$ cat config.mk
export PLATFORM = ihp-sg13g2
export DESIGN_NAME = cordic_polar_to_rect_flat
export DESIGN_NICKNAME = d
export VERILOG_FILES = /design/src/rtl/cordic_polar_to_rect_if.sv /design/src/rtl/cordic_polar_to_rect.sv /design/src/flat_wrapper.sv
export SDC_FILE = /design/constraint.sdc
export NUM_CORES = 1
export LEC_CHECK = 0
export BUFFER_PORTS_ARGS = -buffer_cell sg13g2_buf_4
export CAP_MARGIN = 10
export CORE_MARGIN = 24
export CORE_UTILIZATION = 50
export CTS_CLUSTER_DIAMETER = 40
export DETAILED_ROUTE_END_ITERATION = 6
export MAX_ROUTING_LAYER = Metal4
export PLACE_DENSITY = 0.77
export SYNTH_ARGS = -nofsm -noshare
export SYNTH_HDL_FRONTEND = slang
export SYNTH_SLANG_ARGS = --single-unit
$ cat constraint.sdc
create_clock -name clk -period 9.75 [get_ports clk]
set_clock_uncertainty 0.1 [all_clocks]
set_input_delay 0.4875 -clock clk [delete_from_list [all_inputs] [get_ports clk]]
set_output_delay 0.4875 -clock clk [all_outputs]
set_load 0.01 [all_outputs]
$ cat src/rtl/cordic_polar_to_rect_if.sv
// Bundles the request, result and flag signals of the polar-to-rectangular CORDIC.
// Handshake: start is taken on a rising edge where busy=0, and mag/angle are sampled
// on that same edge. start while busy=1 is dropped. done is a one-cycle pulse, and
// Zout and the flags are valid from that cycle on, held until the next done.
interface cordic_polar_to_rect_if;
   logic        start;
   logic [15:0] mag;
   logic [15:0] angle;
   logic        busy;
   logic        done;
   logic [31:0] Zout;
   logic        OR;
   logic        OI;
   logic        NR;
   logic        NI;
   logic        ZR;
   logic        ZI;
   logic        dbgState;

   modport master (
      output start, mag, angle,
      input  busy, done, Zout, OR, OI, NR, NI, ZR, ZI, dbgState
   );

   modport slave (
      input  start, mag, angle,
      output busy, done, Zout, OR, OI, NR, NI, ZR, ZI, dbgState
   );
endinterface

$ cat src/rtl/cordic_polar_to_rect.sv
// Iterative rotation-mode CORDIC: (magnitude, phase) -> packed {real, imag}.
// One micro-rotation per clock. Only one operation is in flight at a time.
module cordic_polar_to_rect #(
   parameter int ITER = 14
) (
   input logic                   clk,
   input logic                   rst,
   cordic_polar_to_rect_if.slave bus
);

   typedef enum logic {IDLE = 1'b0, ROT = 1'b1} state_t;

   localparam logic [3:0] LAST = 4'(ITER - 1);

   state_t             state, stateNext;
   logic               busyInt, accept, lastRot;
   logic [31:0]        prod;
   logic [16:0]        mComp;
   logic signed [17:0] mPos;
   logic signed [17:0] xLoad, yLoad;
   logic signed [15:0] zLoad;
   logic signed [17:0] x, y, xNext, yNext, xShift, yShift;
   logic signed [15:0] z, zNext, atanVal;
   logic [3:0]         cnt;
   logic signed [15:0] xSat, ySat;
   logic               xOvf, yOvf;
   logic [31:0]        zoutR;
   logic               orR, oiR, nrR, niR, zrR, ziR, doneR;

   // Clamp an 18-bit lane to the signed 16-bit output range.
   function automatic logic signed [15:0] sat16(input logic signed [17:0] v);
      if (v > 18'sd32767)       return 16'sh7FFF;
      else if (v < -18'sd32768) return 16'sh8000;
      else                      return v[15:0];
   endfunction

   // 1/K gain pre-compensation in Q1.15. The result fits in 16 bits (at most 39797).
   assign prod  = 32'(bus.mag) * 32'd19899;
   assign mComp = 17'(prod >> 15);
   assign mPos  = signed'({1'b0, mComp});

   // Quadrant pre-rotation: fold the phase into [-pi/2, pi/2) before the micro-rotations.
   always_comb begin
      xLoad = '0;
      yLoad = '0;
      zLoad = bus.angle;
      case (bus.angle[15:14])
         2'b01: begin
            yLoad = mPos;
            zLoad = bus.angle - 16'h4000;
         end
         2'b10: begin
            yLoad = -mPos;
            zLoad = bus.angle + 16'h4000;
         end
         default: xLoad = mPos;
      endcase
   end

   // atan(2^-i) ROM, with pi = 0x8000 angle units.
   always_comb begin
      atanVal = '0;
      case (cnt)
         4'd0:    atanVal = 16'sd8192;
         4'd1:    atanVal = 16'sd4836;
         4'd2:    atanVal = 16'sd2555;
         4'd3:    atanVal = 16'sd1297;
         4'd4:    atanVal = 16'sd651;
         4'd5:    atanVal = 16'sd326;
         4'd6:    atanVal = 16'sd163;
         4'd7:    atanVal = 16'sd81;
         4'd8:    atanVal = 16'sd41;
         4'd9:    atanVal = 16'sd20;
         4'd10:   atanVal = 16'sd10;
         4'd11:   atanVal = 16'sd5;
         4'd12:   atanVal = 16'sd3;
         4'd13:   atanVal = 16'sd1;
         default: atanVal = '0;
      endcase
   end

   // One micro-rotation. Both lanes use the pre-update x and y.
   always_comb begin
      xShift = x >>> cnt;
      yShift = y >>> cnt;
      xNext  = x;
      yNext  = y;
      zNext  = z;
      if (!z[15]) begin
         xNext = x - yShift;
         yNext = y + xShift;
         zNext = z - atanVal;
      end else begin
         xNext = x + yShift;
         yNext = y - xShift;
         zNext = z + atanVal;
      end
   end

   // The final rotation's result goes straight into the output stage, so clamp xNext/yNext.
   assign xSat = sat16(xNext);
   assign ySat = sat16(yNext);
   assign xOvf = (xNext > 18'sd32767) || (xNext < -18'sd32768);
   assign yOvf = (yNext > 18'sd32767) || (yNext < -18'sd32768);

   // FSM state register.
   always_ff @(posedge clk) begin
      if (rst) state <= IDLE;
      else     state <= stateNext;
   end

   // FSM next state and control decode.
   always_comb begin
      stateNext = state;
      busyInt   = 1'b0;
      accept    = 1'b0;
      lastRot   = 1'b0;
      case (state)
         IDLE: begin
            if (bus.start) begin
               accept    = 1'b1;
               stateNext = ROT;
            end
         end
         ROT: begin
            busyInt = 1'b1;
            if (cnt == LAST) begin
               lastRot   = 1'b1;
               stateNext = IDLE;
            end
         end
         default: stateNext = IDLE;
      endcase
   end

   // Rotation datapath: load on accept, rotate once per ROT cycle.
   always_ff @(posedge clk) begin
      if (rst) begin
         x   <= '0;
         y   <= '0;
         z   <= '0;
         cnt <= '0;
      end else if (accept) begin
         x   <= xLoad;
         y   <= yLoad;
         z   <= zLoad;
         cnt <= '0;
      end else if (state == ROT) begin
         x   <= xNext;
         y   <= yNext;
         z   <= zNext;
         cnt <= cnt + 4'd1;
      end
   end

   // Output stage: capture the result and flags on the last rotation, pulse done.
   always_ff @(posedge clk) begin
      if (rst) begin
         doneR <= 1'b0;
         zoutR <= '0;
         orR   <= 1'b0;
         oiR   <= 1'b0;
         nrR   <= 1'b0;
         niR   <= 1'b0;
         zrR   <= 1'b0;
         ziR   <= 1'b0;
      end else begin
         doneR <= lastRot;
         if (lastRot) begin
            zoutR <= {xSat, ySat};
            orR   <= xOvf;
            oiR   <= yOvf;
            nrR   <= xSat[15];
            niR   <= ySat[15];
            zrR   <= (xSat == 16'sd0);
            ziR   <= (ySat == 16'sd0);
         end
      end
   end

   assign bus.busy     = busyInt;
   assign bus.done     = doneR;
   assign bus.Zout     = zoutR;
   assign bus.OR       = orR;
   assign bus.OI       = oiR;
   assign bus.NR       = nrR;
   assign bus.NI       = niR;
   assign bus.ZR       = zrR;
   assign bus.ZI       = ziR;
   assign bus.dbgState = state;

endmodule

$ cat src/flat_wrapper.sv
// flat-port wrapper written by rule: the top's interface ports become plain ports
module cordic_polar_to_rect_flat 
#(
   parameter int ITER = 14
)
  (clk, rst, bus_start, bus_mag, bus_angle, bus_busy, bus_done, bus_Zout, bus_OR, bus_OI, bus_NR, bus_NI, bus_ZR, bus_ZI, bus_dbgState);
  cordic_polar_to_rect_if bus_i ();
  input logic clk;
  input logic rst;
  input wire logic [$bits(bus_i.start)-1:0] bus_start;
  input wire logic [$bits(bus_i.mag)-1:0] bus_mag;
  input wire logic [$bits(bus_i.angle)-1:0] bus_angle;
  output wire logic [$bits(bus_i.busy)-1:0] bus_busy;
  output wire logic [$bits(bus_i.done)-1:0] bus_done;
  output wire logic [$bits(bus_i.Zout)-1:0] bus_Zout;
  output wire logic [$bits(bus_i.OR)-1:0] bus_OR;
  output wire logic [$bits(bus_i.OI)-1:0] bus_OI;
  output wire logic [$bits(bus_i.NR)-1:0] bus_NR;
  output wire logic [$bits(bus_i.NI)-1:0] bus_NI;
  output wire logic [$bits(bus_i.ZR)-1:0] bus_ZR;
  output wire logic [$bits(bus_i.ZI)-1:0] bus_ZI;
  output wire logic [$bits(bus_i.dbgState)-1:0] bus_dbgState;
  assign bus_i.start = bus_start;
  assign bus_i.mag = bus_mag;
  assign bus_i.angle = bus_angle;
  assign bus_busy = bus_i.busy;
  assign bus_done = bus_i.done;
  assign bus_Zout = bus_i.Zout;
  assign bus_OR = bus_i.OR;
  assign bus_OI = bus_i.OI;
  assign bus_NR = bus_i.NR;
  assign bus_NI = bus_i.NI;
  assign bus_ZR = bus_i.ZR;
  assign bus_ZI = bus_i.ZI;
  assign bus_dbgState = bus_i.dbgState;
  cordic_polar_to_rect #(.ITER(ITER)) u_core (.clk(clk), .rst(rst), .bus(bus_i));
endmodule
==> results of run 1 <==
[worst max-delay path: cells and delay by family (launching register included)]
kind / cells / cell delay, ns
muxes: 5 / 0.90
buffers and inverters: 6 / 1.51
DFF: 1 / 0.23
AOI/OAI and AO/OA: 5 / 0.69
xor gates and xnor gates: 1 / 0.18
and+or+nand+nor: 11 / 1.95
[final cells by class]
class / count / area (µm²)
Inverter: 101 / 561
Fill cell: 4389 / 35100
Clock inverter: 4 / 21.8
Sequential cell: 108 / 5290
Tie cell: 108 / 784
Multi-Input combinational cell: 2553 / 27600
Timing Repair Buffer: 313 / 2820
Clock buffer: 17 / 749
[worst min path at each step]
stage	to	from	depth (start not counted)	slack (ns)
6_report	u_core.bus.ZI	u_core.bus.ZI	2	0.22
5_1_grt	u_core.bus.ZI	u_core.bus.ZI	2	0.24
4_1_cts	u_core.bus.Zout[21]	u_core.bus.Zout[21]	2	0.22
3_5_place_dp	u_core.bus.Zout[22]	u_core.bus.Zout[22]	2	0.21
3_3_place_gp	u_core.bus.ZI	u_core.bus.ZI	2	0.19
2_1_floorplan	u_core.bus.ZR	u_core.bus.ZR	2	0.20
[per-stage QoR]
stage / util (%) / total power [W] / area [µm²]
4_1_cts: 51.8 / 0.00426 / 37800
3_3_place_gp: 50.8 / 0.00375 / 37000
6_report: 51.8 / 0.00432 / 37800
5_1_grt: 51.8 / 0.00463 / 37800
2_1_floorplan: - / 0.00326 / 37700
3_5_place_dp: 50.8 / 0.00385 / 37000
[state kept, by name, indices dropped and copies added, names as in the netlist, 4 cells and up]
register,cells
u_core.bus.Zout,31
u_core.z,16
u_core.y,18
u_core.cnt,4
u_core.x,18
u_core.atanVal,14
[kinds of logic after synthesis]
kind of cell | share of synthesized area [%]
compound gates | 21.6
xor+xnor | 14.7
buf+inv | 11.0
flops | 14.3
mux | 8.19
other cells | 0.0197
simple gates | 30.2
[cells in the mapped netlist, types with 80 or more instances]
cell type	count	area [µm²]
a21oi_1	272	2470
a221oi_1	97	1410
a22oi_1	83	900
and2_1	96	871
buf_1	285	2070
dfrbpq_1	108	5290
inv_1	95	517
mux2_1	89	1610
nand2_1	265	1920
nand2b_1	80	726
nand3_1	85	771
nor2_1	306	2220
nor3_1	138	1250
o21ai_1	275	2490
xnor2_1	275	3990
xor2_1	99	1440
[metal layers]
metal,part of all wire [%],track usage [%]
Metal5,0,-
Metal3,41,16.5
Metal4,11,1.37
Metal2,48,28.9
[placed cells by master (no fill, tap or decap), types with 85 or more instances in the layout]
cell	netlist	final
a21oi_1	272	272
buf_1	285	238
nand2_1	265	265
mux2_1	89	89
nor3_1	138	138
inv_1	95	99
xnor2_1	275	275
o21ai_1	275	275
nand3_1	85	85
a221oi_1	97	97
and2_1	96	96
nor2_1	306	306
xor2_1	99	99
tiehi	1	108
dfrbpq_1	108	108
[report_power, final]
| group | switching [W] | internal [W] |
|---|---|---|
| combinational | 0.00198 | 0.00119 |
| sequential | 0.0000708 | 0.000686 |
| clock | 0.000143 | 0.000247 |
| total | 0.00219 | 0.00212 |
==> results.cfg, run 1 <==
[detailed_routing]
metal4_length_mm = 10.2
first_iter_violations = 2274
drt_first_pass_iters = 5
wl_metal2_mm = 43.5
viasPerCell = 7.21
wl_per_cell_um = 28.5
drc = 0
antenna_left = 0
wl_mm = 91.5
dr_wl_metal3_mm = 37.8
num_vias = 23103

[clock_tree]
cts_setup_buffers = 0
ctsResizeCount = 0
cts.sinks = 108
clkTransAtPathRegs_ns = 0.03
clock_latency_ns = 0.30
cts_tree = built
cts_buffers = 17
postCtsHoldBufs = 0
ctsRootBufferMaster = buf_8
clockBufferDepth = 2
htree_levels = 4

[global_route]
grt_usage_pct = 15.6
grt-ovfl-total = 0
grt_max_degree = 17
grt_pass1_wl_mm = 142
grt_pass1_vias = 21270
grt_antenna_before_repair = 0

[power_and_ir_drop]
ir_worst_vdd_uv = 3770
cellPowerDensity_nw_per_um2 = 114
p_leak_nw = 2350

[floorplanning]
start_util_pct = 50.6
coreArea_um2 = 72900
nWellTaps = 0
die_w_um = 320
die_h_um = 320
io_pins = 76
fp-row-count = 71
die-area_um2 = 102000

[synthesis]
netlist_area_um2 = 36900
synthCells = 3162
syn_avg_cell_area_um2 = 11.7
ys_ff_latch = 108
yosys_warnings = 1
ys_seq_area_share_pct = 14.3
ys_types = 39
synthFlopType = dfrbpq_1

[placement]
place_congestion = 0.716
post-place-cells = 3183
portBuffers = 75
dp_hpwl_mm = 75.7
place_ws_ns = 4.20

[timing]
worst_slew_pin_slew_ns = 0.533
fmax_mhz = 175
min_period_over_period_pct = 58.5
slew_violations = 0
setup_ws_ns = 4.05
hold_viol = 0
min_period_ns = 5.70
relSlewSlack_pct = 78.7
rsz0062_at_grt = no
finalSetupViolations = 0
whs_ns = 0.215
fin_setup_tns_ns = 0
fanout_violations = 1

[worst_setup_path]
crit_path_end = u_core.bus.Zout[28]
cp_max_fo = 8
startpoint = u_core.cnt[1]
reg2reg_from = u_core.cnt[1]
crit_type = register to register
reg2reg_slack_ns = 4.05
crit_path_end_kind = register
arrival_ns = 5.77
required_ns = 9.82
critPathLaunchType = register
critPathMaxStageDelay_ns = 0.42
slowest_stage = nor4_1
cpMostUsedCell = buf_1
ff2ff_path_depth = 28
worst_r2r_endpoint = u_core.bus.Zout[28]

[hold_path]
hold_path_class = register to register

[run]
drv_cap = 0

[run_status]
status = finished with violations
violations = max-fanout violations

[layout]
nets = 3237
layout-drive-gt1-share_pct = 3.37
area_delta_synth_final_pct = 2.36
n_antenna_cell = 0
fin_cells = 3204
Note: power is estimated with default switching activity, not from simulation.
==> run 2: changes to the inputs <==
Clock period 9.75 ns to 5.37 ns, I/O delays scaled along.
==> run 2 against run 1 <==
The run still ends with max-fanout violations unresolved. Sequential share of layout area fell by 0.062 points. Wire length rose by 0.66%. Sequential power rose by 82%. Clock power rose by 82%. Non-clock buffer count rose by 18. Cell area rose by 0.44%.
==> results.cfg, run 2 (synthesis results as in run 1) <==
[run_status]
status = finished with violations
violations = max-fanout violations

[clock_tree]
cts_tree = built
clockBufferDepth = 2
cts.sinks = 108
clock_latency_ns = 0.31
ctsRootBufferMaster = buf_8
clkTransAtPathRegs_ns = 0.03
htree_levels = 4
cts_buffers = 17
postCtsHoldBufs = 0

[layout]
nets = 3255
fillerInstances = 4379
fin_cells = 3222
mostFrequentLayoutCell = nor2_1
largest_reg_flops = 31
n_antenna_cell = 0
post-route-util_pct = 52.1
area_delta_synth_final_pct = 2.82
final_cell_mix = 306 x nor2_1, 275 x o21ai_1, 275 x xnor2_1
final_area_um2 = 38000
layout-drive-gt1-share_pct = 3.82

[worst_setup_path]
slowest_stage = nor4_1
critPathMaxStageDelay_ns = 0.30
cp_top_family = simple AND/OR/NAND/NOR gates
crit_type = register to register
crit_path_end_kind = register
cpMostUsedCell = a21oi_1
required_ns = 5.44
arrival_ns = 5.08
crit_buf_inv = 4
cp_max_fo = 8
critPathLaunchType = register

[floorplanning]
start_util_pct = 50.6
die-area_um2 = 102000
nWellTaps = 0
coreArea_um2 = 72900
io_pins = 76
die_h_um = 320
die_w_um = 320
fp-row-count = 71

[timing]
min_period_over_period_pct = 93.4
fmax_mhz = 199
hold_viol = 0
relSlewSlack_pct = 79.8
fanout_violations = 1
setup_ws_ns = 0.355
min_period_ns = 5.02
finalSetupViolations = 0
worst_slew_pin_slew_ns = 0.506
slew_violations = 0

[detailed_routing]
viasPerCell = 7.19
dr_wl_metal3_mm = 39.7
antenna_left = 0
first_iter_violations = 2077
drc = 0
wl_mm = 92.1
num_vias = 23182
wl_per_cell_um = 28.6
drt_first_pass_iters = 5
metal4_length_mm = 8.95
wl_metal2_mm = 43.5

[global_route]
grt_pass1_vias = 21574
grt_usage_pct = 15.7
grt_antenna_before_repair = 0
grt-ovfl-total = 0
grt_max_degree = 17
grt_pass1_wl_mm = 143

[placement]
place_area_um2 = 37100
post-place-cells = 3191
place_congestion = 0.667
dp_hpwl_mm = 76.1
place_ws_ns = 0.345
portBuffers = 75

[power_and_ir_drop]
cellPowerDensity_nw_per_um2 = 210
finalPower_w = 0.00796
ir_worst_vdd_uv = 8170
p_leak_nw = 2340

[run]
drv_cap = 0

[hold_path]
hold_path_class = input port to register
[run 2: repair_timing]
action / 4_1_cts / 5_1_grt
gates resized for setup: 0 / 1
endpoints found under the setup margin: 0 / 16
setup buffers: 0 / 10
[run 2: worst reg2reg max path: cells and delay by family (launching register included)]
family,cells,stage delay (ns)
AND/OR/NAND/NOR,12,2.06
flip-flops,1,0.25
XOR/XNOR,1,0.20
multiplexers,2,0.48
buffers and inverters,4,0.85
AO/OA/AOI/OAI,7,0.94
[run 2: cell type report]
class                           count  area, µm²  area share (%)
Multi-Input combinational cell   2553      27600            72.7
Timing Repair Buffer              331       2970            7.83
Inverter                          101        561            1.48
Sequential cell                   108       5290            13.9
Clock inverter                      4       21.8          0.0573
Clock buffer                       17        749            1.97
Tie cell                          108        784            2.06
[run 2: per-stage QoR]
step,setup TNS [ns],hold WS (ns)
after floorplan,0,0.200
after global placement,0,0.195
after detailed placement,0,0.204
after CTS,0,0.0797
after global routing,-0.305,0.0657
final,0,0.107
[run 2: final timing paths]
kind / start / end / slack (ns) / cells after the start
worst max-delay path: u_core.cnt[1] / u_core.bus.Zout[27] / 0.35 / 26
worst min-delay path: bus_angle[0] / u_core.z[0] / 0.11 / 3
worst max register to register: u_core.cnt[1] / u_core.bus.Zout[27] / 0.35 / 26
worst min register to register: u_core.bus.ZI / u_core.bus.ZI / 0.21 / 2
[run 2: power by group]
part / total (W) / switching [W] / internal, W
Clock: 0.000712 / 0.000261 / 0.000449
Combinational: 0.00587 / 0.00366 / 0.00221
Sequential: 0.00138 / 0.000133 / 0.00125
[run 2: routing by layer]
layer | GRT usage, % | part of all wire, % | vias to the layer above
Metal1 | - | - | 10987
Metal2 | 28.6 | 47 | 10823
Metal3 | 17.2 | 43 | 1372
Metal4 | 1.04 | 9.7 | 0
Metal5 | - | 0 | -
==> run 3: changes to the inputs <==
Settings changed: ABC_AREA set to 1.
==> run 3 against run 2 <==
The flow still finishes with violations (max-fanout violations). Flip-flop and latch count stayed put. Register-to-register slack better by 0.48 ns. Non-clock buffer count fell by 148. Critical endpoint is now u_core.bus.ZR. Global-route usage shrank 2.0 points. Combinational power decreased by 18%. Sequential power down 6%.
==> results.cfg, run 3 <==
[power_and_ir_drop]
ir_worst_vdd_uv = 14800
p_leak_nw = 1800
cellPowerDensity_nw_per_um2 = 221

[timing]
whs_ns = 0.0758
finalSetupViolations = 0
fmax_mhz = 220
setup_ws_ns = 0.833
fin_setup_tns_ns = 0
slew_violations = 0
min_period_over_period_pct = 84.5
min_period_ns = 4.54
worst_slew_pin_slew_ns = 0.485
rsz0062_at_grt = no
hold_viol = 0
relSlewSlack_pct = 80.6
fanout_violations = 1

[hold_path]
holdCritStartpoint = bus_angle[1]
hold_path_class = input port to register

[worst_setup_path]
crit_type = register to register
startpoint = u_core.cnt[0]
crit_buf_inv = 4
critPathLaunchType = register
cp_top_family = simple AND/OR/NAND/NOR gates
cp_max_fo = 8
worst_r2r_endpoint = u_core.bus.ZR
cpMostUsedCell = nand2_1
reg2reg_slack_ns = 0.83
cp_num_cells = 40
reg2reg_from = u_core.cnt[0]
critPathMaxStageDelay_ns = 0.32
slowest_stage = o21ai_1
arrival_ns = 4.61
ff2ff_path_depth = 40
required_ns = 5.44
crit_path_end = u_core.bus.ZR
crit_path_end_kind = register

[layout]
final_cell_mix = 549 x nand2_1, 298 x inv_1, 248 x nand3_1
largest_reg_flops = 31
mostFrequentLayoutCell = nand2_1
layout-drive-gt1-share_pct = 9.55
nets = 2933
area_delta_synth_final_pct = 5.27
n_antenna_cell = 0
post-route-util_pct = 53.6

[synthesis]
yosys.area_share.simple_pct = 38.1
ys_seq_area_share_pct = 18.0
synth_most_common_cell = nand2_1
ys_types = 39
ys_top_cells_by_count = 549 x nand2_1, 294 x inv_1, 248 x nand3_1
ys_ff_latch = 108
synthXorXnorAreaFrac_pct = 12.8
synth_comb_area_leader = simple AND/OR/NAND/NOR gates
syn_avg_cell_area_um2 = 10.8
synth_area_leaders = dfrbpq_1 18%, nand2_1 14%, xnor2_1 9.2%
yosys_warnings = 1
synthFlopType = dfrbpq_1
synth-compound-area-share_pct = 18.1
synthMuxAreaShare_pct = 0.0617
synth_largest_area_cell = dfrbpq_1
synth_top_area_share_pct = 18.0
netlist_area_um2 = 29400
synthCells = 2733

[placement]
place_ws_ns = 0.751
place_congestion = 0.672
portBuffers = 75
dp_hpwl_mm = 55.3

[clock_tree]
clockBufferDepth = 2
cts_tree = built
cts_buffers = 17
postCtsHoldBufs = 0
cts.sinks = 108
clock_latency_ns = 0.31
ctsRootBufferMaster = buf_8
htree_levels = 4
cts_setup_buffers = 0
ctsResizeCount = 0
clkTransAtPathRegs_ns = 0.03

[detailed_routing]
wl_mm = 64.7
num_vias = 17504
antenna_left = 0
drt_first_pass_iters = 5
viasPerCell = 6.04
drc = 0
wl_per_cell_um = 22.3
first_iter_violations = 1046

[global_route]
grt-ovfl-total = 0
grt_usage_pct = 13.7
grt_pass1_wl_mm = 103
grt_antenna_before_repair = 0
grt_pass1_vias = 16710
grt_max_degree = 17

[floorplanning]
nWellTaps = 0
start_util_pct = 50.9
coreArea_um2 = 57700
io_pins = 76
die_w_um = 290
die-area_um2 = 84400
die_h_um = 290
fp-row-count = 63

[run]
drv_cap = 0

[run_status]
status = finished with violations
violations = max-fanout violations
-- run 3: area by class of cell --
cell class	count	area, µm²
Clock buffer	17	749
Clock inverter	4	21.8
Fill cell	3525	26800
Inverter	328	1900
Multi-Input combinational cell	2152	20300
Sequential cell	108	5290
Tie cell	108	784
Timing Repair Buffer	183	1870
-- run 3: how the worst min path moves through the flow --
stage                     to  slack [ns]  cells after the start
2_1_floorplan    u_core.z[6]        0.18                      2
3_3_place_gp   u_core.bus.ZR        0.20                      2
3_5_place_dp   u_core.bus.ZR        0.21                      2
4_1_cts          u_core.z[1]        0.07                      3
5_1_grt          u_core.z[1]        0.05                      3
6_report         u_core.z[1]        0.08                      3
-- run 3: worst reg2reg max path, delay by kind of cell (launching register included) --
family,cells,stage delay [ns]
AO/OA/AOI/OAI,7,0.95
XOR/XNOR,1,0.13
buffers and inverters,4,0.66
flip-flops,1,0.22
AND/OR/NAND/NOR,28,2.36
-- run 3: logic make-up (layout without fill, tap and decap cells) --
family                 after synthesis  in the layout
flip-flops                         108            108
XOR/XNOR                           260            260
multiplexers                         1              1
other                                1            108
buffers and inverters              472            532
AND/OR/NAND/NOR                   1344           1344
AO/OA/AOI/OAI                      547            547
-- run 3: report_power, final --
group / switching, W / internal (W)
clock network: 0.000256 / 0.000449
registers: 0.0000705 / 0.00123
logic: 0.00310 / 0.00172
total: 0.00343 / 0.00339
-- run 3: layer usage --
metal	wire length [µm]	GRT usage (%)
Metal4	4140	0.477
Metal2	31400	23.5
Metal3	29200	16.3
Metal5	0	-
-- run 3: per-stage QoR --
| step | std cells | area (µm²) | total power [W] |
|---|---|---|---|
| CTS | 2900 | 30900 | 0.00676 |
| global placement | 2879 | 30200 | 0.00589 |
| detailed placement | 2879 | 30200 | 0.00603 |
| finish | 2900 | 30900 | 0.00682 |
| global route | 2900 | 30900 | 0.00739 |
| floorplan | 2840 | 30200 | 0.00512 |
